File: src/rtl/csd_encoder_param.sv
// Serial binary-to-CSD (NAF) encoder: one signed digit per clock, LSB first, early stop on zero residual.
// Nonzero digits are kept in a readback buffer alongside +/- masks and a nonzero count.
//
// state | meaning
// IDLE  | waiting for start; previous result held
// SCAN  | one digit per edge until the residual is zero
// DONE  | single-cycle done pulse, then back to IDLE
module csd_encoder_param #(
    parameter int WIDTH = 8,
    localparam int NDIG = WIDTH + 1,
    localparam int IDXW = $clog2(WIDTH + 2)
) (
    input  logic             clk,
    input  logic             reset,
    input  logic             start,
    input  logic             signedMode,
    input  logic [WIDTH-1:0] dataIn,
    input  logic [IDXW-1:0]  rdAddr,
    output logic             busy,
    output logic             done,
    output logic [IDXW-1:0]  nzCount,
    output logic             isZero,
    output logic [NDIG-1:0]  csdPos,
    output logic [NDIG-1:0]  csdNeg,
    output logic [IDXW-1:0]  rdPos,
    output logic             rdSign,
    output logic             rdValid
);

    localparam int XW   = WIDTH + 2;
    localparam int NBUF = 2 ** IDXW;

    typedef enum logic [1:0] {
        ST_IDLE,
        ST_SCAN,
        ST_DONE
    } state_t;

    state_t                  state_q;
    logic signed [XW-1:0]    x_q;
    logic signed [XW-1:0]    x_adj;
    logic signed [XW-1:0]    x_d;
    logic [IDXW-1:0]         pos_q;
    logic [IDXW-1:0]         nz_q;
    logic [NDIG-1:0]         csd_pos_q;
    logic [NDIG-1:0]         csd_neg_q;
    logic [NDIG-1:0]         pos_mask;
    logic                    done_q;
    logic                    busy_q;
    logic                    digit_wr;
    logic [IDXW-1:0]         buf_pos_q [NBUF];
    logic                    buf_sgn_q [NBUF];

    // x[1:0]==01 takes a +1 digit, 11 takes a -1 digit, so the residual is even before the shift.
    always_comb begin
        x_adj = x_q;
        if (x_q[0]) begin
            if (x_q[1]) begin
                x_adj = x_q + XW'(1);
            end else begin
                x_adj = x_q - XW'(1);
            end
        end
        x_d = x_adj >>> 1;
    end

    assign pos_mask = NDIG'(1) << pos_q;
    assign digit_wr = (state_q == ST_SCAN) && (x_q != '0) && x_q[0];

    always_ff @(posedge clk or negedge reset) begin
        if (!reset) begin
            state_q   <= ST_IDLE;
            x_q       <= '0;
            pos_q     <= '0;
            nz_q      <= '0;
            csd_pos_q <= '0;
            csd_neg_q <= '0;
            done_q    <= 1'b0;
            busy_q    <= 1'b0;
        end else begin
            case (state_q)
                ST_IDLE: begin
                    done_q <= 1'b0;
                    if (start) begin
                        if (signedMode) begin
                            x_q <= {{2{dataIn[WIDTH-1]}}, dataIn};
                        end else begin
                            x_q <= {2'b00, dataIn};
                        end
                        pos_q     <= '0;
                        nz_q      <= '0;
                        csd_pos_q <= '0;
                        csd_neg_q <= '0;
                        busy_q    <= 1'b1;
                        state_q   <= ST_SCAN;
                    end
                end
                ST_SCAN: begin
                    if (x_q == '0) begin
                        busy_q  <= 1'b0;
                        done_q  <= 1'b1;
                        state_q <= ST_DONE;
                    end else begin
                        x_q   <= x_d;
                        pos_q <= pos_q + IDXW'(1);
                        if (x_q[0]) begin
                            nz_q <= nz_q + IDXW'(1);
                            if (x_q[1]) begin
                                csd_neg_q <= csd_neg_q | pos_mask;
                            end else begin
                                csd_pos_q <= csd_pos_q | pos_mask;
                            end
                        end
                    end
                end
                ST_DONE: begin
                    done_q  <= 1'b0;
                    state_q <= ST_IDLE;
                end
                default: begin
                    done_q  <= 1'b0;
                    busy_q  <= 1'b0;
                    state_q <= ST_IDLE;
                end
            endcase
        end
    end

    // Buffer contents are don't-care after reset; rdValid masks stale entries.
    always_ff @(posedge clk) begin
        if (digit_wr) begin
            buf_pos_q[nz_q] <= pos_q;
            buf_sgn_q[nz_q] <= x_q[1];
        end
    end

    assign busy    = busy_q;
    assign done    = done_q;
    assign nzCount = nz_q;
    assign isZero  = (nz_q == '0);
    assign csdPos  = csd_pos_q;
    assign csdNeg  = csd_neg_q;
    assign rdPos   = buf_pos_q[rdAddr];
    assign rdSign  = buf_sgn_q[rdAddr];
    assign rdValid = (rdAddr < nz_q);

endmodule

File: config.mk
export PLATFORM = ihp-sg13g2
export DESIGN_NAME = csd_encoder_param
export DESIGN_NICKNAME = d
export VERILOG_FILES = /design/src/rtl/csd_encoder_param.sv
export SDC_FILE = /design/constraint.sdc
export NUM_CORES = 1
export LEC_CHECK = 0
export ABC_AREA = 1
export BUFFER_PORTS_ARGS = -buffer_cell sg13g2_buf_4
export CORE_MARGIN = 24
export CORE_UTILIZATION = 60
export CTS_BUF_LIST = sg13g2_buf_16
export DETAILED_ROUTE_END_ITERATION = 6
export GPL_ROUTABILITY_DRIVEN = 0
export PLACE_DENSITY = 0.82
export SLEW_MARGIN = 15
export SYNTH_ARGS = -nofsm -noshare
export SYNTH_HDL_FRONTEND = slang
export SYNTH_SLANG_ARGS = --single-unit
File: constraint.sdc
create_clock -name clk -period 2.4 [get_ports clk]
set_input_delay 0.12 -clock clk [delete_from_list [all_inputs] [get_ports clk]]
set_output_delay 0.12 -clock clk [all_outputs]
set_load 0.005 [all_outputs]
Yosys cells after proc, flatten, opt, wreduce, memory -nomap -nowiden
Memory sizes are Yosys's and may differ from the RTL's.
Index checks and enable logic that the tools add are counted.
- bits in registers: 40
- output and inout port bits: 31
- memory bits (writable): 80
- memories kept: 2
- memories (name ; depth ; width ; read ports ; clocked after Yosys merged registers in ; write ports ; RTL line ; RTL):
    buf_pos_q ; 16 ; 4 ; 1 ; 0 ; 1 ; 51 ; logic [IDXW-1:0] buf_pos_q [NBUF];
    buf_sgn_q ; 16 ; 1 ; 1 ; 0 ; 1 ; 52 ; logic buf_sgn_q [NBUF];
- shift operators: 1
- reductions and logical operators: 13
- order comparisons: 1
- multiplexer cells: 31
- eq/ne operators: 8
- bitwise operators: 3
- add/sub/neg operators: 4
- operators by type and width (operator ; number):
    9-bit two-way mux ; 7
    10-bit two-way mux ; 5
    9-bit case mux with 2 select lines ; 2
    10-bit case mux with 2 select lines ; 1
    9-bit bitwise OR ; 2
    4-bit two-way mux ; 4
    4-bit case mux with 2 select lines ; 2
    10-bit by 2-bit adder with 10-bit output, second input constant ; 1
    10-bit zero test ; 1
    2-bit inequality test, second input constant ; 5
    5-bit AND reduction ; 2
    10-bit nonzero test ; 1
    10-bit by 2-bit subtractor with 10-bit output, second input constant ; 1
    1-bit by 4-bit << shifter with 9-bit output, first input constant ; 1
    4-bit by 1-bit adder with 4-bit output, second input constant ; 2
    1-bit two-way mux ; 6
    3-bit AND reduction ; 2
    4-bit zero test ; 1
    4-bit < comparator ; 1
    2-bit two-way mux ; 2
    2-bit case mux with 2 select lines ; 1
    4-bit AND reduction ; 1
    1-bit case mux with 3 select lines ; 1
    2-bit by 1-bit equality test with 1-bit output, second input constant ; 1
    other kinds (7) ; 8

Longest topological paths before layout
Gate-level depths: netlist of the first run.
- depth in word-level cells: 6
- mapped depth: 12
- gate-level depth less buffers: 12

Least setup slack after synthesis of the first run
Ideal clock, no wire load.
- kind: register to register
- start point: register x_q[1]
- end point: register csd_neg_q[2], in the netlist csdNeg[2]
- clock period less this slack: 1084 ps
- arrival: 958 ps
- stages on the path, launching flop included: 11
- setup slack: 1316 ps
- path buffers: 1
- library setup time: 127 ps
- path through: dfrbpq_1 -> buf_8 -> inv_4 -> nand2_2 -> nand3b_1 -> nand2_2 -> nand2_2 -> nand2_2 -> a21oi_2 -> nand2b_1 -> a21oi_1
- word-level cells in the longest chain between the ends: 3
- RTL lines (element ; RTL line ; RTL):
    start: declaration ; 40 ; logic signed [XW-1:0] x_q;
    start signal: assignment ; 86 ; x_q <= {{2{dataIn[WIDTH-1]}}, dataIn};
    start signal: assignment ; 88 ; x_q <= {2'b00, dataIn};
    10-bit zero test ; 99 ; if (x_q == '0) begin
    2-bit inequality test (no source line) ; n/a ;
    5-bit AND reduction (no source line) (*) ; n/a ;
    end signal: assignment ; 109 ; csd_neg_q <= csd_neg_q | pos_mask;
    end: declaration ; 46 ; logic [NDIG-1:0] csd_neg_q;
Mark *: on every way between the ends. The rest lies on a longest branch, timed or not.
A chain may end at the register's enable or synchronous reset.

Worst setup path in the final report of the first run
- start point: register state_q[0]
- end point: register csd_neg_q[5], in the netlist csdNeg[5]
- word-level cells in the longest chain between the ends: 3
- RTL lines (element ; RTL line ; RTL):
    start: declaration ; 39 ; state_t state_q;
    start signal: assignment ; 72 ; state_q <= ST_IDLE;
    start signal: assignment ; 95 ; state_q <= ST_SCAN;
    start signal: assignment ; 102 ; state_q <= ST_DONE;
    2-bit by 1-bit equality test with 1-bit output or 2-bit zero test (tied branches) ; 81 ; case (state_q)
    2-bit inequality test (no source line) or 2-bit nonzero test (tied branches) ; n/a ;
    5-bit AND reduction (no source line) ; n/a ;
Several ways; a longest one is shown, not always the timed one.

==> results of run 1 <==
-- cell usage after synthesis (2+ instances only) --
cell type | n | area (um2)
nand3_1 | 46 | 417
dfrbpq_1 | 119 | 5830
a21oi_1 | 54 | 490
nor3_2 | 2 | 32.7
inv_1 | 59 | 321
inv_2 | 2 | 14.5
nand3b_1 | 2 | 25.4
nand2_2 | 4 | 43.5
buf_8 | 2 | 47.2
inv_4 | 2 | 21.8
nand2_1 | 158 | 1150
a21o_1 | 4 | 50.8
nor3_1 | 6 | 54.4
nor2b_1 | 5 | 45.4
o21ai_1 | 122 | 1110
buf_4 | 8 | 116
nor2_2 | 2 | 21.8
xnor2_1 | 3 | 43.5
buf_1 | 31 | 225
a22oi_1 | 8 | 86.8
buf_2 | 9 | 81.6
and2_1 | 4 | 36.3
nand2b_1 | 18 | 163
a221oi_1 | 3 | 43.5
nor2_1 | 58 | 421
xor2_1 | 3 | 43.5
nor4_1 | 2 | 21.8
-- sequential cells by signal, indices dropped and copies added (netlist names) --
register and count:
buf_sgn_q 16, x_q 9, buf_pos_q 64, busy 1
csdPos 9, pos_q 4, done 1, nzCount 4
csdNeg 9, state_q 2
-- metal layers --
layer   global-route usage  part of all wire  vias to the layer above
Metal5                   0                 0                        -
Metal4             0.00241             0.061                        0
Metal1                   -                 -                     2816
Metal2               0.270              0.54                     2705
Metal3               0.135              0.40                      272
-- worst register-to-register path, stage by stage, from the launching register on --
cell and delay [ps]:
dfrbpq_1 180, nor3_1 330, inv_1 250, nand2_2 130, nand2_2 150, a21oi_2 120
buf_1 190, nand2b_1 110, a21oi_1 90
-- power by group through the flow --
stage          sequential, mW  clock, mW  combinational (mW)
2_1_floorplan            4.03          0                1.43
3_3_place_gp             4.15          0                1.96
3_5_place_dp             4.18          0                2.04
4_1_cts                  4.18       3.94                2.10
5_1_grt                  4.25       4.05                2.37
6_report                 4.18       3.94                2.12
-- cell families (layout without fill, tap and decap cells) --
| kind of cell | after synthesis | after routing |
|---|---|---|
| compound gates | 192 | 192 |
| xor+xnor | 6 | 6 |
| buf+inv | 113 | 228 |
| flops | 119 | 119 |
| other cells | 1 | 80 |
| simple gates | 309 | 309 |
-- path summary, 6_finish.rpt --
path                                           start                        end  depth (start not counted)
max                           state_q[0]$_DFFE_PN0P_      csdNeg[5]$_DFFE_PN0P_                          8
min                                            reset      csdPos[4]$_DFFE_PN0P_                          1
max reg2reg                   state_q[0]$_DFFE_PN0P_      csdNeg[5]$_DFFE_PN0P_                          8
min reg2reg                buf_pos_q[1][1]$_DFFE_PP_  buf_pos_q[1][1]$_DFFE_PP_                          2
max in group asynchronous                      reset         x_q[5]$_DFFE_PN0P_                          4
min in group clk                           dataIn[1]         x_q[1]$_DFFE_PN0P_                          3
-- metrics by stage --
step / power [mW] / cell area [um2]
2_1_floorplan: 5.46 / 11600
4_1_cts: 10.2 / 14500
5_1_grt: 10.7 / 14500
3_3_place_gp: 6.12 / 12200
3_5_place_dp: 6.22 / 12200
6_report: 10.2 / 14500
-- final cells by class --
type                            count  share of cell area
Inverter                           63              0.0247
Sequential cell                   119               0.402
Multi-Input combinational cell    507               0.299
Timing Repair Buffer              107              0.0767
Tie cell                           80              0.0401
Clock buffer                       49               0.153
Clock inverter                      9             0.00338
==> results.json, run 1 <==
{
  "status": "finished with violations",
  "violations": "max-fanout violations",
  "die_w_um": 183,
  "fin_ws_ps": 735,
  "io_buffers": 46,
  "final_cell_mix": "nand2_1, o21ai_1, dfrbpq_1",
  "cts_resized": 0,
  "layout_commonest_cell": "nand2_1",
  "grt_pass1_vias": 5583,
  "worst_slew_pin_slew_ps": 372,
  "hold_violations": 0,
  "nFillCells": 652,
  "p_switching_mw": 2.65,
  "path_common_cell": "nand2_2",
  "cp_num_buf_inv": 2,
  "powerDensity_nw_per_um2": 707,
  "tns_ps": 0,
  "dpl_worst_slack_ps": 774,
  "combPwrFrac": 0.207,
  "vias": 5793,
  "synth.cell_area_um2": 11000,
  "vias_per_cell": 6.20,
  "routed-wl-metal3_um": 9650,
  "ys_ff_latch": 119,
  "drv_fanout": 1,
  "synth-simple-area-share": 0.223,
  "multi_input_area_um2": 4330,
  "avgSynthCellArea_um2": 14.9,
  "relSlewSlack": 0.852,
  "clockBufferDepth": 3,
  "ir_drop_mv": 10.1,
  "r2r_slack_ps": 730,
  "grt_overflow": 0,
  "dieArea_um2": 33600,
  "wire_per_inst_um": 25.8,
  "worst_clock_skew_ps": 12.4,
  "p_int_mw": 7.59,
  "crit_arrival_ps": 1810,
  "rows": 35,
  "synth-xor-area-share": 0.00792,
  "crit_path_end_kind": "flop",
  "ant_nets": 0,
  "leakagePower_nw": 348,
  "h-tree-depth": 5,
  "metal4_length_um": 1470,
  "numCtsBuffers": 49,
  "clockPowerShare": 0.384,
  "slowest_stage": "nor3_1",
  "max_freq_mhz": 600,
  "chipHeight_um": 183,
  "place_hpwl_um": 16500,
  "layout_min_cycle_time_ps": 1670,
  "num_io_pins": 47,
  "grt_usage": 0.0978,
  "clk_pin_slew_ps": 20,
  "cts_tree": "built",
  "fin_util": 0.809,
  "synth_compound_area_frac": 0.163,
  "synthCells": 740,
  "crit_chain": "nor3_1 > inv_1 > nand2_2 > nand2_2 > a21oi_2 > buf_1 > nand2b_1 > a21oi_1",
  "n_tap_cell": 0,
  "yosysWarnings": 1,
  "synth.distinct_cells": 31,
  "slowest_delay_ps": 330,
  "startpoint_type": "flop",
  "layout-drive-gt1-share": 0.117,
  "cp_top_family": "simple AND/OR/NAND/NOR gates",
  "setup_viol": 0,
  "synthFlopType": "dfrbpq_1",
  "worst_ep_required_time_ps": 2550,
  "antenna_found_initial": 0,
  "clk_latency_ps": 290,
  "drt-metal2-wl_um": 13000,
  "ctsHoldBuffers": 0,
  "drt-initial-drc-count": 491,
  "start_util": 0.614,
  "grt_pass1_wl_um": 38200,
  "drc": 0,
  "muxShareOfSynthArea": 0,
  "maxCapViolCount": 0,
  "place_inst": 876,
  "drt_first_pass_iters": 5,
  "regArea_um2": 5830,
  "yosysSeqAreaShare": 0.530,
  "area_growth_pct": 31.7,
  "cts_sinks": 119,
  "cts_root_buffer": "buf_16",
  "min_period_over_period": 0.694,
  "power_frac_seq": 0.409,
  "wirelength_um": 24100,
  "synth_comb_area_leader": "simple AND/OR/NAND/NOR gates",
  "fin_nets": 943,
  "sw_frac_of_total": 0.258,
  "slew_violations": 0,
  "rsz0062_at_grt": "no",
  "hold_class": "primary input to asynchronous set/reset pin",
  "post-cts-setup-buffers": 0,
  "crit_fanout": 8,
  "fin_cells": 934,
  "diodes": 0,
  "grt_max_degree": 17,
  "fin_hold_ws_ps": 51.2,
  "worstSetupPathType": "flop to flop",
  "design.core.area_um2": 17900
}
(Power assumes the default switching activity.)
==> run 2, diff against run 1 <==
CORE_UTILIZATION = 54   (was 60)
PLACE_DENSITY = 0.78   (was 0.82)
clock period = 1.49 ns   (was 2.4 ns; I/O delays follow)
==> run 2 against run 1 <==
  * Global-route usage decreased by 0.99 points
  * Sequential share of layout area decreased by 0.41 points
  * The flow still finishes with violations (max-fanout violations)
  * Flip-flop and latch count unchanged
  * Largest cell class unchanged
  * Sequential power increased by 61%
  * Wire length decreased by 2.5%
  * Design area increased by 1.0%
  * Largest power group unchanged
  * Count of clock-buffer cells in the layout unchanged
  * Combinational power increased by 64%
==> results.json, run 2 (synthesis results as in run 1) <==
{
  "grt_overflow": 0,
  "setup_viol": 0,
  "ant_nets": 0,
  "grt_usage": 0.0878,
  "io_buffers": 46,
  "die_w_um": 191,
  "wirelength_um": 23500,
  "reg.largest.list": "buf_pos_q: 64 flops, buf_sgn_q: 16 flops",
  "crit_arrival_ps": 1530,
  "clk_pin_slew_ps": 20,
  "relSlewSlack": 0.899,
  "powerDensity_nw_per_um2": 1130,
  "drv_fanout": 1,
  "layout_min_cycle_time_ps": 1390,
  "min_period_over_period": 0.930,
  "slew_violations": 0,
  "violations": "max-fanout violations",
  "rsz0062_at_grt": "no",
  "multi_input_area_um2": 4350,
  "worstSetupPathType": "flop to flop",
  "place_hpwl_um": 16600,
  "cts_sinks": 119,
  "fin_util": 0.734,
  "status": "finished with violations",
  "grt_pass1_wl_um": 37100,
  "hold_class": "primary input to flop",
  "dieArea_um2": 36400,
  "nFillCells": 863,
  "dpl_worst_slack_ps": 25.4,
  "tns_ps": 0,
  "fin_ws_ps": 105,
  "hold_violations": 0,
  "crit_fanout": 7,
  "drc": 0,
  "ir_drop_mv": 78.0,
  "diodes": 0,
  "p_switching_mw": 4.21,
  "worst_ep_required_time_ps": 1640,
  "power_frac_seq": 0.407,
  "clk_latency_ps": 290,
  "clockPowerShare": 0.382,
  "leakagePower_nw": 457,
  "largest_register_ffs": 64,
  "largest-register": "buf_pos_q",
  "area_growth_pct": 33.0,
  "n_tap_cell": 0,
  "rows": 37,
  "drt_first_pass_iters": 5,
  "chipHeight_um": 191,
  "final_cell_mix": "nand2_1, o21ai_1, dfrbpq_1",
  "combPwrFrac": 0.211,
  "layout_commonest_cell": "nand2_1",
  "crit_path_end_kind": "flop",
  "layout-drive-gt1-share": 0.122,
  "vias_per_cell": 5.99,
  "worst_clock_skew_ps": 11.7,
  "drt-initial-drc-count": 341,
  "h-tree-depth": 5,
  "fin_nets": 959,
  "vias": 5687,
  "antenna_found_initial": 0,
  "clockBufferDepth": 3,
  "design.core.area_um2": 19900,
  "cts_root_buffer": "buf_16",
  "start_util": 0.552,
  "maxCapViolCount": 0,
  "wire_per_inst_um": 24.7,
  "sw_frac_of_total": 0.255,
  "numCtsBuffers": 49,
  "worst_slew_pin_slew_ps": 254,
  "grt_pass1_vias": 5690,
  "num_io_pins": 47,
  "grt_max_degree": 17,
  "fin_total_pwr_mw": 16.5,
  "regArea_um2": 5830,
  "max_freq_mhz": 722,
  "p_int_mw": 12.3,
  "cts_tree": "built",
  "startpoint_type": "flop"
}
[run 2: changes by cell type in the layout (fill, tap and decap cells not counted), sizes merged]
cell,previous run,this run
dlygate4sd3,0,1
buf,156,171
[run 2: repair_timing]
| item | 4_1_cts | 5_1_grt |
|---|---|---|
| setup buffers | 1 | 5 |
| pin swaps | 0 | 1 |
| gates resized for setup | 1 | 4 |
| hold buffers | 1 | 0 |
| endpoints found under the hold margin | 3 | 0 |
| setup endpoints to repair | 1 | 37 |
[run 2: critical path, stage by stage (launching register included)]
cell and delay [ps]:
dfrbpq_1 190, inv_1 50, nor2_2 80, inv_2 50
nor2_2 100, inv_2 100, nor3_2 190, nand2_1 210
buf_1 170, o21ai_1 120
[run 2: path summary, 6_finish.rpt]
path | end | startpoint | slack, ps | depth (start not counted)
setup reg to reg | buf_pos_q[13][0]$_DFFE_PP_ | state_q[0]$_DFFE_PN0P_ | 100 | 9
hold reg to reg | buf_pos_q[5][0]$_DFFE_PP_ | buf_pos_q[5][0]$_DFFE_PP_ | 290 | 2
setup / recovery | buf_pos_q[13][0]$_DFFE_PP_ | state_q[0]$_DFFE_PN0P_ | 100 | 9
min in group asynchronous | csdNeg[2]$_DFFE_PN0P_ | reset | 380 | 2
max in group asynchronous | pos_q[0]$_DFFE_PN0P_ | reset | 670 | 4
hold / removal | x_q[1]$_DFFE_PN0P_ | dataIn[1] | 10 | 3
[run 2: layout make-up]
| cell class | count | area share |
|---|---|---|
| flip-flops and latches | 119 | 0.398 |
| multi-input cells | 507 | 0.297 |
| clock buffers | 49 | 0.152 |
| repair buffers | 123 | 0.0851 |
| tie cells | 80 | 0.0397 |
| inverters | 63 | 0.0244 |
| clock inverters | 9 | 0.00335 |
[run 2: metal layers]
layer,vias to the layer above,GRT usage,wire (um)
Metal5,-,0,41
Metal4,6,0.00270,1310
Metal3,207,0.130,9790
Metal2,2620,0.230,12400
Metal1,2854,-,-
[run 2: power by group through the flow]
stage / Sequential (mW) / Combinational, mW / Clock, mW
global route: 6.82 / 3.91 / 6.49
global placement: 6.67 / 3.23 / 0
finish: 6.71 / 3.48 / 6.29
CTS: 6.71 / 3.43 / 6.31
floorplan: 6.49 / 2.30 / 0
detailed placement: 6.72 / 3.35 / 0
[run 2: per-stage QoR]
| stage | area, um2 | std cells | hold slack [ps] |
|---|---|---|---|
| 4_1_cts | 14600 | 945 | 1.63 |
| 3_5_place_dp | 12300 | 885 | 282 |
| 5_1_grt | 14600 | 950 | 8.81 |
| 6_report | 14600 | 950 | 13.4 |
| 3_3_place_gp | 12300 | 885 | 278 |
| 2_1_floorplan | 11600 | 819 | 172 |
==> run 3, diff against run 2 <==
CORE_UTILIZATION = 44   (was 54)
PLACE_DENSITY = 0.65   (was 0.78)
==> run 3 against run 2 <==
  * Design area up 0.17%
  * Global-route usage down 1.4 points
  * Highest routed layer unchanged
  * Clock power about the same
  * Count of clock-buffer cells in the layout unchanged
  * The flow still finishes with violations (max-fanout violations)
  * Wire length down 2.8%
  * Via count down 3.0%
  * Clock skew up 1.0 ps
  * Utilization down 13 points
  * Cell count up 0.21%
  * First-iteration DRC count down 18%
  * Sequential power about the same
==> results.json, run 3 (synthesis results as in run 1) <==
{
  "rows": 41,
  "drt-initial-drc-count": 278,
  "drc": 0,
  "crit_path_end_kind": "flop",
  "hold_class": "primary input to flop",
  "hold_violations": 0,
  "min_period_over_period": 0.949,
  "multi_input_area_um2": 4350,
  "worst_ep_required_time_ps": 1650,
  "start_util": 0.449,
  "vias": 5516,
  "powerDensity_nw_per_um2": 1120,
  "chipHeight_um": 206,
  "max_freq_mhz": 707,
  "cts_tree": "built",
  "grt_overflow": 0,
  "clk_pin_slew_ps": 20,
  "layout_min_cycle_time_ps": 1410,
  "grt_pass1_wl_um": 36000,
  "cts_root_buffer": "buf_16",
  "largest_register_ffs": 64,
  "fin_cells": 952,
  "antenna_found_initial": 0,
  "startpoint_type": "flop",
  "layout_commonest_cell": "nand2_1",
  "h-tree-depth": 5,
  "clockBufferDepth": 3,
  "area_growth_pct": 33.3,
  "io_buffers": 46,
  "fin_nets": 961,
  "r2r_cells": 7,
  "numCtsBuffers": 49,
  "drt_first_pass_iters": 5,
  "reg2reg_from": "x_q[0]$_DFFE_PN0P_",
  "rsz0062_at_grt": "yes",
  "ant_nets": 0,
  "setup_viol": 0,
  "wire_per_inst_um": 24.0,
  "grt_pass1_vias": 5553,
  "r2r_end": "buf_pos_q[1][1]$_DFFE_PP_",
  "worst_slew_pin_slew_ps": 249,
  "slew_violations": 0,
  "dieArea_um2": 42500,
  "regArea_um2": 5830,
  "relSlewSlack": 0.901,
  "clk_latency_ps": 290,
  "cp-startpoint": "x_q[0]$_DFFE_PN0P_",
  "num_io_pins": 47,
  "worstSetupPathType": "flop to flop",
  "design.core.area_um2": 24500,
  "drv_fanout": 1,
  "largest-register": "buf_pos_q",
  "reg.largest.list": "buf_pos_q: 64 flops, buf_sgn_q: 16 flops",
  "place_inst": 884,
  "grt_max_degree": 17,
  "maxCapViolCount": 0,
  "fin_hold_ws_ps": 27.7,
  "r2r_slack_ps": 80,
  "crit_arrival_ps": 1570,
  "place_hpwl_um": 16900,
  "ir_drop_mv": 15.1,
  "wirelength_um": 22800,
  "violations": "max-fanout violations",
  "die_w_um": 206,
  "grt_usage": 0.0735,
  "nFillCells": 1305,
  "endpoint": "buf_pos_q[1][1]$_DFFE_PP_",
  "diodes": 0,
  "worst_clock_skew_ps": 12.7,
  "leakagePower_nw": 722,
  "cts_sinks": 119,
  "layout-drive-gt1-share": 0.122,
  "final_cell_mix": "nand2_1, o21ai_1, dfrbpq_1",
  "crit_fanout": 8,
  "vias_per_cell": 5.79,
  "n_tap_cell": 0,
  "fin_util": 0.599,
  "status": "finished with violations"
}
==> run 3: cell count changes in the layout (fill, tap and decap cells not counted), sizes merged <==
cell	previous run	this run
buf	171	172
dlygate4sd3	1	2
==> run 3: worst min-delay path by stage <==
| stage | end | slack [ps] | cells after the start | start |
|---|---|---|---|---|
| finish | x_q[7]$_DFFE_PN0P_ | 30 | 3 | dataIn[7] |
| global route | x_q[7]$_DFFE_PN0P_ | 30 | 3 | dataIn[7] |
| CTS | x_q[7]$_DFFE_PN0P_ | 20 | 3 | dataIn[7] |
| detailed placement | buf_pos_q[8][2]$_DFFE_PP_ | 280 | 2 | buf_pos_q[8][2]$_DFFE_PP_ |
| global placement | buf_pos_q[11][2]$_DFFE_PP_ | 280 | 2 | buf_pos_q[11][2]$_DFFE_PP_ |
| floorplan | busy$_DFFE_PN0P_ | 170 | 0 | reset |
==> run 3: layer usage <==
metal,up-vias,wire [um],track usage,part of all wire
Metal3,134,10200,0.118,0.44
Metal5,-,4,0,0.00018
Metal4,2,876,0.00240,0.038
Metal2,2525,11800,0.180,0.52
Metal1,2855,-,-,-
==> run 3: critical path, stage by stage (launching register included) <==
cell and delay [ps]:
dfrbpq_1 250, inv_1 140, nor2_2 120, inv_2 100
nor3_2 200, nand2_1 200, buf_1 190, o21ai_1 100
==> run 3: through the flow <==
stage,worst slack (ps),total power [mW],TNS [ps],area (um2)
floorplan,406,8.79,0,11600
global placement,98.2,9.96,0,12300
detailed placement,73.8,10.1,0,12300
CTS,70.7,16.4,0,14600
global route,-29.8,17.2,-159,14700
finish,75.5,16.4,0,14700
==> run 3: cell type report <==
type,instances,area share
flip-flops and latches,119,0.398
multi-input cells,507,0.297
clock buffers,49,0.152
repair buffers,125,0.0864
tie cells,80,0.0396
inverters,63,0.0244
clock inverters,9,0.00334
==> run 3: where the power goes <==
| part | internal, mW | switching, mW | total, mW |
|---|---|---|---|
| clock | 4.77 | 1.54 | 6.31 |
| sequential | 6.13 | 0.579 | 6.71 |
| combinational | 1.39 | 2.03 | 3.42 |
==> run 3: timing repair <==
item                       4_1_cts  5_1_grt
gates resized for setup          0        5
hold buffers                     2        0
setup buffers                    0        8
setup endpoints to repair        0       46
hold endpoints to repair         4        0
